===== config.mk =====
export PLATFORM = ihp-sg13g2
export DESIGN_NAME = bcd_serial_adder
export DESIGN_NICKNAME = d
export VERILOG_FILES = /design/src/rtl/bcd_serial_adder.sv
export SDC_FILE = /design/constraint.sdc
export NUM_CORES = 1
export LEC_CHECK = 0
export BUFFER_PORTS_ARGS = -buffer_cell sg13g2_buf_2
export CAP_MARGIN = 20
export CORE_ASPECT_RATIO = 0.6
export CORE_UTILIZATION = 56
export DETAILED_ROUTE_END_ITERATION = 16
export PLACE_DENSITY = 0.85
export SLEW_MARGIN = 0
export SYNTH_ARGS = -nofsm -noshare
export SYNTH_HDL_FRONTEND = slang
export SYNTH_SLANG_ARGS = --single-unit

===== constraint.sdc =====
create_clock -name clk -period 2.5 [get_ports clk]
set_input_delay 0.25 -clock clk [delete_from_list [all_inputs] [get_ports clk]]
set_output_delay 0.25 -clock clk [all_outputs]
set_load 0.02 [all_outputs]

===== src/rtl/bcd_serial_adder.sv =====
// Serial packed-BCD adder: one decimal digit per clock, least significant
// digit first, with a carry flop chaining the digit steps.
//
// Handshake: start is level-sampled on every rising clk edge and is accepted
// whenever the FSM is not in ADD (IDLE or DONE). Operands and cin only need to
// be valid in the accepting cycle. busy is high while digits are processed.
// done pulses for one cycle when sum/cout/invalid have been refreshed.
module bcd_serial_adder #(
    parameter int DIGITS = 4
) (
    input  logic                  clk,
    input  logic                  rst_n,
    input  logic                  start,
    input  logic [4*DIGITS-1:0]   a,
    input  logic [4*DIGITS-1:0]   b,
    input  logic                  cin,
    output logic                  busy,
    output logic                  done,
    output logic [4*DIGITS-1:0]   sum,
    output logic                  cout,
    output logic                  invalid
);

    localparam int W     = 4 * DIGITS;
    localparam int IDX_W = (DIGITS > 1) ? $clog2(DIGITS) : 1;

    typedef enum logic [1:0] {
        S_IDLE = 2'd0,
        S_ADD  = 2'd1,
        S_DONE = 2'd2
    } state_t;

    state_t state_q, state_d;

    logic [W-1:0]     a_q, a_d;
    logic [W-1:0]     b_q, b_d;
    logic [W-1:0]     res_q, res_d;
    logic [W-1:0]     sum_q, sum_d;
    logic [IDX_W-1:0] idx_q, idx_d;
    logic             carry_q, carry_d;
    logic             err_q, err_d;
    logic             cout_q, cout_d;
    logic             inv_q, inv_d;
    logic             busy_q, busy_d;
    logic             done_q, done_d;

    logic             accept;
    logic             last_digit;
    logic [4:0]       t;
    logic [4:0]       t_adj;
    logic             gt9;
    logic [3:0]       digit;
    logic             digit_bad;

    // A new op can be taken in IDLE, and in DONE for back-to-back operation.
    assign accept     = start && (state_q != S_ADD);
    assign last_digit = (idx_q == IDX_W'(DIGITS - 1));

    // Single-digit BCD step on the current low digit of the operand shifters.
    always_comb begin
        t         = {1'b0, a_q[3:0]} + {1'b0, b_q[3:0]} + {4'b0000, carry_q};
        t_adj     = t + 5'd6;
        gt9       = (t > 5'd9);
        digit     = gt9 ? t_adj[3:0] : t[3:0];
        digit_bad = (a_q[3:0] > 4'd9) || (b_q[3:0] > 4'd9);
    end

    // Next-state logic.
    always_comb begin
        state_d = state_q;
        case (state_q)
            S_IDLE:  if (start) state_d = S_ADD;
            S_ADD:   if (last_digit) state_d = S_DONE;
            S_DONE:  state_d = start ? S_ADD : S_IDLE;
            default: state_d = S_IDLE;
        endcase
    end

    // Datapath: operand/result shifters, carry chain, error flag, result load.
    always_comb begin
        a_d     = a_q;
        b_d     = b_q;
        res_d   = res_q;
        idx_d   = idx_q;
        carry_d = carry_q;
        err_d   = err_q;
        sum_d   = sum_q;
        cout_d  = cout_q;
        inv_d   = inv_q;
        if (accept) begin
            a_d     = a;
            b_d     = b;
            carry_d = cin;
            idx_d   = '0;
            err_d   = 1'b0;
        end else if (state_q == S_ADD) begin
            // Operands shift down so the active digit is always bits [3:0];
            // result digits enter at the top and end up in LSD-first order.
            a_d            = a_q >> 4;
            b_d            = b_q >> 4;
            res_d          = res_q >> 4;
            res_d[W-1 -: 4] = digit;
            carry_d        = gt9;
            idx_d          = idx_q + IDX_W'(1);
            err_d          = err_q | digit_bad;
            if (last_digit) begin
                // An op with any non-BCD input digit reports only invalid.
                sum_d  = err_d ? '0 : res_d;
                cout_d = err_d ? 1'b0 : gt9;
                inv_d  = err_d;
            end
        end
    end

    // Output decode from the next state so busy/done are registered.
    always_comb begin
        busy_d = (state_d == S_ADD);
        done_d = (state_d == S_DONE);
    end

    // State and datapath registers with asynchronous clear.
    always_ff @(posedge clk or negedge rst_n) begin
        if (!rst_n) begin
            state_q <= S_IDLE;
            a_q     <= '0;
            b_q     <= '0;
            res_q   <= '0;
            sum_q   <= '0;
            idx_q   <= '0;
            carry_q <= 1'b0;
            err_q   <= 1'b0;
            cout_q  <= 1'b0;
            inv_q   <= 1'b0;
            busy_q  <= 1'b0;
            done_q  <= 1'b0;
        end else begin
            state_q <= state_d;
            a_q     <= a_d;
            b_q     <= b_d;
            res_q   <= res_d;
            sum_q   <= sum_d;
            idx_q   <= idx_d;
            carry_q <= carry_d;
            err_q   <= err_d;
            cout_q  <= cout_d;
            inv_q   <= inv_d;
            busy_q  <= busy_d;
            done_q  <= done_d;
        end
    end

    assign busy    = busy_q;
    assign done    = done_q;
    assign sum     = sum_q;
    assign cout    = cout_q;
    assign invalid = inv_q;

endmodule

==> flow_summary.json <==
{
  "cts_setup_buffers": 0,
  "fp.coreArea_um2": 10800,
  "syn_nets": 423,
  "utilization_pct": 67.3,
  "fp.dieW_um": 171,
  "timing.critical_path.slowest_stage_cell": "sg13g2_a221oi_1",
  "yosysSeqAreaShare_pct": 53.5,
  "synth.cells.most_frequent": "sg13g2_nand2_1, sg13g2_dfrbpq_1, sg13g2_o21ai_1",
  "synth_largest_type_area_fraction_pct": 53.5,
  "detail_route.iter0.violations": 166,
  "violations": "fanout limit",
  "finalHoldViolCount": 0,
  "grt_overflow_total": 0,
  "gp_congestion": 0.505,
  "critical_path.max_fanout": 8,
  "clk_root_buffer_cell": "sg13g2_buf_4",
  "worst_slew_slack_as_a_fraction_of_its_limit_pct": 84.6,
  "max_cap_viol_count": 0,
  "grtUsageTotal_pct": 8.31,
  "initial_core_util_pct": 57.8,
  "rsz0062_at_grt": "no",
  "nNetsFinal": 510,
  "ctsLongestPathBuffers": 2,
  "clock_tree.htree_level_count": 4,
  "dr_total_vias": 2998,
  "wl_metal2_um": 5790,
  "ys_dominant_reg_cell": "sg13g2_dfrbpq_1",
  "final_max_slew_viol_count": 0,
  "drc_errors": 0,
  "die_h_um": 117,
  "setup.worst_path.end_class": "flip-flop",
  "synth.area.top_cells": "sg13g2_dfrbpq_1, sg13g2_nand2_1, sg13g2_o21ai_1",
  "critPathLaunchType": "flip-flop",
  "design_power_total_mw": 4.46,
  "worst-endpoint-arrival_ps": 2080,
  "cts-buffers-inserted": 17,
  "cts-resized-gates": 0,
  "syn_area_per_cell_um2": 16.1,
  "num-fill-cells": 514,
  "setup_total_negative_slack_ps": 0,
  "antenna_found_initial": 0,
  "drt.antenna.violating_nets": 0,
  "hp-class": "in2reg",
  "synthesis.instances": 387,
  "grt_pass1_wl_um": 19200,
  "n_antenna_cell": 0,
  "drt_wl_total_um": 11800,
  "outcome": "complete, but fails checks",
  "cts_tree": "done",
  "detailedRoute.firstPassIterationCount": 4,
  "routed-wl-metal3_um": 5490,
  "crit_required_ps": 2710,
  "placedInstanceArea_um2": 6800,
  "timing_worst_slew_pin_value_ps": 387,
  "synth.distinct_cells": 29,
  "pin_count_of_the_biggest_net_entering_global_routing": 17,
  "synth.largest_area_cell": "sg13g2_dfrbpq_1",
  "synth.ff_latch_count": 68,
  "critical_path_class": "reg2reg",
  "timing.final.setup_violations": 0,
  "buffer_ports.inserted": 55,
  "hpwl_um": 9040,
  "synthesis.area_um2": 6230,
  "clock_sink_count": 68,
  "metal4RoutedLength_um": 515,
  "leakage_dissipation_nw": 266,
  "fp.dieArea_um2": 20000,
  "wl_per_cell_um": 24.4,
  "viasPerCell": 6.19,
  "r2r_start": "b_q[0]",
  "period_needed_ps": 1870,
  "layout-area-overhead-vs-synth_pct": 16.4,
  "cp_top_family": "compound AO/OA/AOI/OAI gates",
  "holdBufCountCts": 0,
  "crit_start": "b_q[0]",
  "worst_ir_drop_vdd_v": 0.0107,
  "clock_latency_ps": 330,
  "io_pins": 56,
  "drive_above_1_share_pct": 15.5,
  "powerDensity_nw_per_um2": 614,
  "finalInstanceArea_um2": 7260,
  "fanout_violations": 1,
  "cts.reportedPaths.clkPinSlew_ps": 30,
  "min-delay-start": "a[15]",
  "fmaxAchievable_mhz": 535,
  "min_period_over_period_pct": 74.8,
  "buffers_plus_inverters_on_the_worst_setup_path": 1,
  "tap_cells": 0,
  "yosys.cell_count.top_type": "sg13g2_nand2_1",
  "fp-row-count": 21,
  "synth.yosys.warnings": 1,
  "max_stage_delay_ps": 310,
  "final.setup_skew_ps": 8.43,
  "critical_path.cell_chain": "buf_1 -> o21ai_1 -> a221oi_1 -> xnor2_1 -> nand2_2 -> a221oi_1 -> o21ai_1 -> mux2_1",
  "first_global_vias": 3163
}
-- logic make-up after synthesis --
kind of cell	share of synthesized area (%)
compound gates	17.0
xor+xnor	1.63
buf+inv	4.60
flops	53.5
mux	3.52
simple gates	19.8
-- cell usage in the layout, fill, tap and decap left out, types with 5 or more instances in the layout --
master,instances
sg13g2_nor2b_1,20
sg13g2_nor2_1,15
sg13g2_a221oi_1,6
sg13g2_buf_1,43
sg13g2_dfrbpq_1,68
sg13g2_nand3_1,5
sg13g2_xnor2_1,7
sg13g2_mux2_1,11
sg13g2_nand2b_1,14
sg13g2_buf_8,16
sg13g2_inv_1,20
sg13g2_o21ai_1,58
sg13g2_buf_2,55
sg13g2_nand2_1,74
sg13g2_a21oi_1,41
sg13g2_nor3_1,5
-- cell type report --
type | count | area [µm²] | share of cell area, %
inverter | 8 | 43.5 | 0.600
clock buffer | 17 | 392 | 5.40
multi-input combinational | 281 | 2610 | 36.0
clock inverter | 12 | 65.3 | 0.900
timing repair buffer | 98 | 811 | 11.2
sequential | 68 | 3330 | 45.9
-- per-layer routing --
layer	up-vias	global-route usage, %	share of wire (%)
Metal5	-	0	0
Metal4	0	0.0674	4.4
Metal3	105	14.1	47
Metal2	1342	19.6	49
Metal1	1551	-	-
-- worst register-to-register path, stage delays in order (launching register included) --
cell             delay (ps)
sg13g2_dfrbpq_1         190
sg13g2_buf_1            160
sg13g2_o21ai_1          240
sg13g2_a221oi_1         310
sg13g2_xnor2_1          300
sg13g2_nand2_2          120
sg13g2_a221oi_1         180
sg13g2_o21ai_1          120
sg13g2_mux2_1           140
-- stage by stage --
step	hold slack, ps	setup WS (ps)	instances
6_report	91.4	629	484
5_1_grt	54.8	458	484
4_1_cts	80.8	700	484
3_5_place_dp	271	702	455
3_3_place_gp	268	844	455
2_1_floorplan	260	1090	387
-- where the power goes --
part,total [mW],switching [mW],internal [mW]
Clock,0.807,0.310,0.496
Sequential,2.28,0.182,2.10
Combinational,1.37,0.810,0.560
-- state kept, by name, summed over array words and instances, names as in the netlist --
name / count
idx_q: 2
b_q: 16
carry_q: 1
state_q: 1
cout: 1
invalid: 1
a_q: 16
res_q: 12
done: 1
err_q: 1
sum: 16
-- final timing paths --
kind,endpoint,slack [ps],cells past startpoint
worst min-delay path,a_q[15],90,3
worst max register to register,res_q[14],630,8
max in group asynchronous,sum[2],1760,3
worst max-delay path,res_q[14],630,8
worst min register to register,b_q[5],280,2
min in group asynchronous,res_q[6],160,1
No activity file was read; power rests on OpenSTA's default activity.
